--- src/rtl/cpu_pkg.sv ---
// Shared definitions for the 8-bit CPU: datapath widths, opcode encodings
// and the fetch sequencer state encoding.
package cpu_pkg;

  localparam int ADDR_W  = 8;
  localparam int INSTR_W = 8;
  localparam int IMM_W   = 5;
  localparam int OPC_W   = 3;

  localparam logic [OPC_W-1:0] OPC_NOP  = 3'b000;
  localparam logic [OPC_W-1:0] OPC_JMP  = 3'b100;
  localparam logic [OPC_W-1:0] OPC_HALT = 3'b111;

  typedef enum logic [1:0] {
    SEQ_IDLE  = 2'd0,
    SEQ_FETCH = 2'd1,
    SEQ_EXEC  = 2'd2,
    SEQ_HALT  = 2'd3
  } seq_state_e;

endpackage

--- src/rtl/pc_next_logic.sv ---
// Next-PC selection: sequential increment (wrapping) or a zero-extended
// jump immediate.
module pc_next_logic #(
  parameter int ADDR_W = 8,
  parameter int IMM_W  = 5
) (
  input  logic [ADDR_W-1:0] pc,
  input  logic [IMM_W-1:0]  imm,
  input  logic              jump,
  output logic [ADDR_W-1:0] next_pc
);

  // Jump targets are never sign-extended, so only the low 2^IMM_W addresses are reachable.
  always_comb begin
    if (jump) begin
      next_pc = {{(ADDR_W-IMM_W){1'b0}}, imm};
    end else begin
      next_pc = pc + ADDR_W'(1);
    end
  end

endmodule

--- src/rtl/fetch_sequencer.sv ---
// Fetch/sequence controller: owns the PC, runs the instruction-memory
// handshake and hands each instruction to execute until a HALT opcode.
module fetch_sequencer
  import cpu_pkg::*;
#(
  parameter int                 ADDR_W   = cpu_pkg::ADDR_W,
  parameter int                 INSTR_W  = cpu_pkg::INSTR_W,
  parameter int                 IMM_W    = cpu_pkg::IMM_W,
  parameter logic [OPC_W-1:0]   OPC_HALT = cpu_pkg::OPC_HALT,
  parameter logic [ADDR_W-1:0]  RESET_PC = '0
) (
  input  logic               clk,
  input  logic               rst,
  input  logic               start,
  output logic               mem_req,
  output logic [ADDR_W-1:0]  mem_addr,
  input  logic               mem_ack,
  input  logic [INSTR_W-1:0] mem_rdata,
  output logic [INSTR_W-1:0] instr,
  output logic               instr_valid,
  input  logic               exec_done,
  input  logic               exec_jump,
  output logic [ADDR_W-1:0]  pc,
  output logic               halted
);

  seq_state_e         state_q, state_d;
  logic [ADDR_W-1:0]  pc_q, pc_d;
  logic [INSTR_W-1:0] instr_q, instr_d;
  logic [ADDR_W-1:0]  nextPc;
  logic [OPC_W-1:0]   fetchedOpc;

  assign fetchedOpc = mem_rdata[INSTR_W-1 -: OPC_W];

  pc_next_logic #(
    .ADDR_W (ADDR_W),
    .IMM_W  (IMM_W)
  ) u_pc_next (
    .pc      (pc_q),
    .imm     (instr_q[IMM_W-1:0]),
    .jump    (exec_jump),
    .next_pc (nextPc)
  );

  // Each state only listens to its own handshake input; everything else is ignored.
  always_comb begin
    state_d = state_q;
    pc_d    = pc_q;
    instr_d = instr_q;
    case (state_q)
      SEQ_IDLE: begin
        if (start) state_d = SEQ_FETCH;
      end
      SEQ_FETCH: begin
        if (mem_ack) begin
          instr_d = mem_rdata;
          state_d = (fetchedOpc == OPC_HALT) ? SEQ_HALT : SEQ_EXEC;
        end
      end
      SEQ_EXEC: begin
        if (exec_done) begin
          pc_d    = nextPc;
          state_d = SEQ_FETCH;
        end
      end
      SEQ_HALT: begin
        state_d = SEQ_HALT;
      end
      default: begin
        state_d = SEQ_IDLE;
      end
    endcase
  end

  always_ff @(posedge clk) begin
    if (rst) begin
      state_q <= SEQ_IDLE;
      pc_q    <= RESET_PC;
      instr_q <= '0;
    end else begin
      state_q <= state_d;
      pc_q    <= pc_d;
      instr_q <= instr_d;
    end
  end

  // Handshake outputs decode straight from the registered state, so they hold steady during wait states.
  assign mem_req     = (state_q == SEQ_FETCH);
  assign instr_valid = (state_q == SEQ_EXEC);
  assign halted      = (state_q == SEQ_HALT);
  assign mem_addr    = pc_q;
  assign pc          = pc_q;
  assign instr       = instr_q;

endmodule

--- config.mk ---
export PLATFORM = ihp-sg13g2
export DESIGN_NAME = fetch_sequencer
export DESIGN_NICKNAME = d
export VERILOG_FILES = /design/src/rtl/cpu_pkg.sv /design/src/rtl/pc_next_logic.sv /design/src/rtl/fetch_sequencer.sv
export SDC_FILE = /design/constraint.sdc
export NUM_CORES = 1
export LEC_CHECK = 0
export BUFFER_PORTS_ARGS = -buffer_cell sg13g2_buf_4
export CORE_AREA = 20 20 83 86
export DETAILED_ROUTE_END_ITERATION = 6
export DIE_AREA = 0 0 103 106
export PLACE_DENSITY = 0.78
export SLEW_MARGIN = 5
export SYNTH_ARGS = -nofsm -noshare
export SYNTH_HDL_FRONTEND = slang
export SYNTH_SLANG_ARGS = --single-unit
--- constraint.sdc ---
create_clock -name clk -period 1.2 [get_ports clk]
set_input_delay 0.24 -clock clk [delete_from_list [all_inputs] [get_ports clk]]
set_output_delay 0.24 -clock clk [all_outputs]
set_load 0.02 [all_outputs]
-- Word level (Yosys, flattened, before mapping)
Index checks and enable logic that the tools add are counted.
Widths: inputs -> output; s select.
- flip-flop bits (word level): 18
- input bits: 14
- $add $sub $neg: 1
- equal/unequal tests: 7
- muxes and demuxes: 6
- reduce and logical (&&, ||, !) cells: 4
- operators by type and width (kind ; number):
    $add 8x1->8 const B ; 1
    $mux 8 ; 1
    $pmux 2 s4 ; 1
    $mux 2 ; 3
    $eq 2x2->1 const B ; 2
    $ne 2x1->1 const B ; 2
    $reduce_and 2->1 ; 2
    $eq 3x3->1 const B ; 1
    $reduce_and 3->1 ; 1
    $eq 2x1->1 const B ; 1
    $logic_not 2->1 ; 1
    $ne 2x2->1 const B ; 1
    $mux 1 ; 1

-- Longest topological paths before layout
Gate-level depths: netlist of the first run.
- word-level depth: 4
- gate-level depth with buffers: 5
- depth with buffers taken out: 4

-- By module
From an unflattened synthesis of the first run, not the netlist that was laid out.
- cell total of the unflattened synthesis: 107
- area total of the unflattened synthesis: 1861.5 um2
- by module, submodules not included (module ; instances ; cells an instance ; area each (um2) ; seq. area each (um2)):
    fetch_sequencer ; 1 ; 76 ; 1558.5 ; 881.8
    pc_next_logic ; 1 ; 31 ; 303.0 ; 0.0

-- Worst setup path before layout of the first run
No wires, ideal clock.
- path type: flip-flop to flip-flop
- start: reg pc_q[0] (netlist: mem_addr[0])
- end: reg pc_q[7] (netlist: mem_addr[7])
- data arrival time: 875 ps
- required time: 1081 ps
- path slack: 206 ps
- stages on the path, launching flop included: 5
- path buffers: 0
- path through: dfrbpq_1 nand4_1 nor4_1 xnor2_1 nor2_1
- cells in the longest elaborated chain, start to end: 2
- ends and longest elaborated chain (item ; line ; RTL):
    start: declaration ; fetch_sequencer.sv:28 ; logic [ADDR_W-1:0] pc_q, pc_d;
    start signal: assignment ; fetch_sequencer.sv:82 ; pc_q <= pc_d;
    $add 8x1->8 ; pc_next_logic.sv:18 ; next_pc = pc + ADDR_W'(1);
    $mux 8 ; pc_next_logic.sv:15 ; if (jump) begin
Every way passes these cells.
A chain may end at the register's enable or synchronous reset.

-- Worst setup path after layout of the first run
- start: reg pc_q[2] (netlist: mem_addr[2])
- end: reg pc_q[7] (netlist: mem_addr[7])
Same word-level chain as after synthesis.

==> results.cfg, run 1 <==
[timing]
drv_fanout = 0
fmax_mhz = 927.6
period_needed_ns = 1.078
skew_ns = 0.008883
setup_viol = 0
drv_slew = 0
worst_pin_slew_ns = 0.2667
maxSlewHeadroom_pct = 89.36
fin_crit_sh_pct = 89.84
finalHoldViolations = 0
setup_tns_ns = 0
rsz0062_at_grt = false

[synth]
ys_seq_area_share_pct = 51.21
syn_avg_cell_area_um2 = 14.97
synth.most_common_cell = nand2_1
yosys-top-cells-count = nand2_1 (21), dfrbpq_1 (18), a21oi_1 (16)
synthesis.area_um2 = 1722
synth_largest_area_cell = dfrbpq_1
synth_area_leaders = dfrbpq_1 (51%), nand2_1 (8.9%), a21oi_1 (8.4%)
ys.flop_type = dfrbpq_1
ys_seq_elements = 18
yosysUniqueCellTypes = 21
yosys_warnings = 1
synth.top_cell.area_share_pct = 51.21
syn_inst = 115

[clock_network]
postCtsResizedCells = 0
cts_sinks = 18
cts_setup_buffers = 0
htree_num_levels = 2
cts.path.max_buffers = 2
cts_root_buf = buf_2
cts.reportedPaths.clkPinSlew_ns = 0.06
insertion_delay_ns = 0.19
numCtsBuffers = 5
cts_tree = done
cts_hold_buf = 0

[floorplanning]
num_rows = 16
core_area_um2 = 3774
start_util_pct = 45.63
chipHeight_um = 106
die_area_um2 = 10920
die_width_um = 103
tap_cells = 0
ios = 41

[finish]
fillCellCount = 195
layout.nets = 187
fin_area_um2 = 2437
area_growth_pct = 41.52
drive_gt1_share_pct = 26.01
antenna_cells = 0

[global_routing]
antenna_found_initial = 0
grt_first_pass_wirelength_um = 6012
grt_usage_pct = 5.173
grt_max_degree = 9
overflow = 0
first_global_vias = 922

[setup_path]
cp.arrival_ns = 1.15
crit_fanout = 7
crit_type = reg -> reg
critPathRequiredTime_ns = 1.27
startpoint_type = register
end_kind = register

[detailed_routing]
drc = 0
first_pass_iters = 4
wl_um = 3843
drtIter0Drc = 41
wl_metal3_um = 1605
detail-route-antenna-nets = 0
vias = 909
wl_metal2_um = 2152
wl_metal4_um = 69
vias_per_cell = 5.254
wl_per_cell_um = 22.21

[power_and_ir_drop]
vdd_drop_max_uv = 3037
switching_share_pct = 17.68
p_comb_share_pct = 9.8
p_clk_share_pct = 19.2
power.density_nw_per_um2 = 485.3
p_int_mw = 0.9733
p_seq_share_pct = 71.0
leakagePower_nw = 98.53
p_sw_mw = 0.2090

[placement]
gp_congestion = 0.5650
placed_cell_area_um2 = 2380
hpwl_um = 3228
portBuffers = 40

[hold_path]
hold_path_class = in -> reg

[status]
status = finished clean

[run]
drv_cap = 0
==> placed cells by master (no fill, tap or decap), drive strengths merged <==
| cell | instances |
|---|---|
| nor2b | 6 |
| nand2b | 2 |
| nand3b | 2 |
| a21oi | 16 |
| nand4 | 1 |
| buf | 51 |
| inv | 5 |
| xnor2 | 3 |
| o21ai | 9 |
| a22oi | 1 |
| dfrbpq | 18 |
| nor2 | 5 |
| a21o | 1 |
| nand2 | 21 |
| a221oi | 1 |
| nand3 | 3 |
| and2 | 5 |
| tiehi | 18 |
| nor4 | 2 |
| nor3 | 3 |
==> power by group through the flow <==
stage	Combinational (mW)	Clock (mW)	Sequential, mW
final	0.116	0.227	0.839
after global routing	0.127	0.258	0.839
after CTS	0.116	0.238	0.839
after detailed placement	0.116	0	0.854
after global placement	0.113	0	0.853
after floorplan	0.0486	0	0.858
==> logic make-up after synthesis <==
| kind of cell | synth area share (%) |
|---|---|
| AOI/OAI and AO/OA | 15.38 |
| xor gates and xnor gates | 2.529 |
| buffers and inverters | 6.112 |
| DFF | 51.21 |
| other | 0.4215 |
| and+or+nand+nor | 24.34 |
==> per-layer routing <==
| layer | global-route usage, % | part of all wire (%) |
|---|---|---|
| Metal3 | 7.077 | 42 |
| Metal2 | 14.80 | 56 |
| Metal4 | 0 | 1.8 |
| Metal5 | 0 | 0.39 |
==> final cells by class <==
class | count | area, µm² | area share [%]
Clock buffer | 5 | 45.36 | 1.862
Clock inverter | 2 | 10.89 | 0.4468
Inverter | 3 | 16.33 | 0.6701
Multi-Input combinational cell | 81 | 727.6 | 29.86
Sequential cell | 18 | 881.8 | 36.19
Tie cell | 18 | 130.6 | 5.361
Timing Repair Buffer | 46 | 624.2 | 25.61
==> per-stage QoR <==
step / hold slack, ns / util [%] / power [mW] / instances / setup WS [ns]
floorplan: 0.2927 / - / 0.9063 / 132 / 0.2055
global placement: 0.2847 / 63.08 / 0.9660 / 166 / 0.2114
detailed placement: 0.2986 / 63.08 / 0.9694 / 166 / 0.1455
CTS: 0.1854 / 64.57 / 1.193 / 173 / 0.1187
global route: 0.1773 / 64.57 / 1.224 / 173 / 0.03513
finish: 0.1946 / 64.57 / 1.182 / 173 / 0.1220
==> registers in the layout, indices dropped and copies added (netlist names) <==
signal and count:
mem_addr 8, state_q 2, instr 8
==> worst max-delay path, stage by stage (launching register included) <==
cell and delay [ns]:
dfrbpq_1 0.27, nand4_1 0.29, nor4_1 0.23, xnor2_1 0.13
nor2_1 0.05
==> path summary, 6_finish.rpt <==
check               from          end  slack (ns)  cells past startpoint
max          mem_addr[2]  mem_addr[7]        0.12                      4
min reg2reg     instr[7]     instr[7]        0.31                      2
max reg2reg  mem_addr[2]  mem_addr[7]        0.12                      4
min                  rst     instr[7]        0.19                      2
(Power assumes the default switching activity.)
==> run 2, diff against run 1 <==
--- a/config.mk
+++ b/config.mk
@@ -10,6 +10,7 @@
 export DETAILED_ROUTE_END_ITERATION = 6
 export DIE_AREA = 0 0 103 106
 export PLACE_DENSITY = 0.78
+export SETUP_SLACK_MARGIN = 0.5
 export SLEW_MARGIN = 5
 export SYNTH_ARGS = -nofsm -noshare
 export SYNTH_HDL_FRONTEND = slang
==> results.cfg, run 2 (synthesis results as in run 1) <==
[floorplanning]
die_width_um = 103
num_rows = 16
tap_cells = 0
ios = 41
start_util_pct = 45.63
die_area_um2 = 10920
chipHeight_um = 106
core_area_um2 = 3774

[global_routing]
grt_first_pass_wirelength_um = 8244
first_global_vias = 1133
overflow = 0
antenna_found_initial = 0
grt_max_degree = 9
grt_usage_pct = 7.167

[clock_network]
htree_num_levels = 2
cts_root_buf = buf_2
cts_hold_buf = 0
numCtsBuffers = 5
cts.path.max_buffers = 2
cts_tree = done
cts.reportedPaths.clkPinSlew_ns = 0.07
insertion_delay_ns = 0.20
cts_sinks = 18

[setup_path]
cp_slowest_stage_delay_ns = 0.22
end_kind = register
path_buf_inv = 1
critPathRequiredTime_ns = 1.27
slowest_stage = dfrbpq_2
crit_fanout = 5
startpoint_type = register
cp_top_family = simple AND/OR/NAND/NOR gates
cp.arrival_ns = 1.01
crit_type = reg -> reg
path_cells = nand4_1, buf_4, nor4_2, xnor2_1, nor2_1

[detailed_routing]
first_pass_iters = 4
wl_per_cell_um = 26.84
drtIter0Drc = 92
detail-route-antenna-nets = 0
wl_um = 5637
vias_per_cell = 5.529
drc = 0
vias = 1161

[timing]
drv_fanout = 0
fin_crit_sh_pct = 78.43
rsz0062_at_grt = true
worst_pin_slew_ns = 0.1977
maxSlewHeadroom_pct = 92.12
fmax_mhz = 1063
drv_slew = 0
skew_ns = 0.01160
finalHoldViolations = 0
period_needed_ns = 0.9412
setup_viol = 0
setup_tns_ns = 0

[power_and_ir_drop]
p_total_mw = 1.276
vdd_drop_max_uv = 4157
leakagePower_nw = 75.25
power.density_nw_per_um2 = 390.8

[placement]
portBuffers = 40
place_inst = 165
gp_congestion = 0.5197
hpwl_um = 3171

[finish]
mostFrequentLayoutCells = buf_8 (33), buf_1 (26), dfrbpq_2 (18), tiehi (18), buf_4 (17)
fillCellCount = 112
area_growth_pct = 89.57
final_common_cell = buf_8
antenna_cells = 0
layout.nets = 223
fin_cells = 210
drive_gt1_share_pct = 49.05

[run]
drv_cap = 0

[hold_path]
hold_path_class = in -> reg

[status]
status = finished clean
## run 2: changes by cell type in the layout (fill, tap and decap cells not counted), moves of 6 or more
cell | before | now
buf_4 | 40 | 17
buf_2 | 5 | 11
nand2_1 | 21 | 8
dfrbpq_1 | 18 | 0
dfrbpq_2 | 0 | 18
buf_8 | 0 | 33
buf_1 | 6 | 26
nand2_2 | 0 | 13
## run 2: final timing paths
| check | from | end | slack (ns) | cells past startpoint |
|---|---|---|---|---|
| worst max-delay path | mem_addr[2] | mem_addr[7] | 0.26 | 5 |
| worst min-delay path | rst | state_q[1] | 0.17 | 2 |
| worst max register to register | mem_addr[2] | mem_addr[7] | 0.26 | 5 |
| worst min register to register | instr[7] | instr[7] | 0.33 | 2 |
## run 2: routing by layer
layer	track usage [%]	up-vias	wire length, µm
Metal2	20.78	536	3099
Metal3	9.019	62	2074
Metal5	0	-	2
Metal4	0.8276	2	461
Metal1	-	561	-
## run 2: what timing repair did
| item | 4_1_cts | 5_1_grt |
|---|---|---|
| cloned | 0 | 0 |
| pin swaps | 12 | 9 |
| setup endpoints to repair | 43 | 44 |
| resized for setup | 58 | 10 |
| setup buffers | 24 | 13 |
## run 2: stage by stage
step | area [µm²] | utilization [%] | worst slack, ns | hold slack [ns]
2_1_floorplan | 1927 | - | 0.2890 | 0.2927
3_3_place_gp | 2439 | 64.62 | 0.2466 | 0.2888
3_5_place_dp | 2439 | 64.62 | 0.2262 | 0.3077
4_1_cts | 3101 | 82.16 | 0.2958 | 0.1688
5_1_grt | 3264 | 86.49 | 0.2008 | 0.1514
6_report | 3264 | 86.49 | 0.2588 | 0.1733
## run 2: layout make-up
type,instances,area (µm²),area share (%)
Multi-Input combinational cell,81,832.8,25.51
Timing Repair Buffer,82,1306,40.02
Clock buffer,6,52.62,1.612
Clock inverter,2,10.89,0.3335
Tie cell,18,130.6,4.002
Sequential cell,18,914.5,28.02
Inverter,3,16.33,0.5003
## run 2: worst reg2reg max path, stage delays in order (launching register included)
cell      delay [ns]
dfrbpq_2        0.22
nand4_1         0.14
buf_4           0.13
nor4_2          0.15
xnor2_1         0.11
nor2_1          0.08
## run 2: where the power goes
group | switching [mW] | total, mW | internal [mW]
Clock | 0.148 | 0.246 | 0.0973
Sequential | 0.0113 | 0.846 | 0.834
Combinational | 0.0824 | 0.184 | 0.102
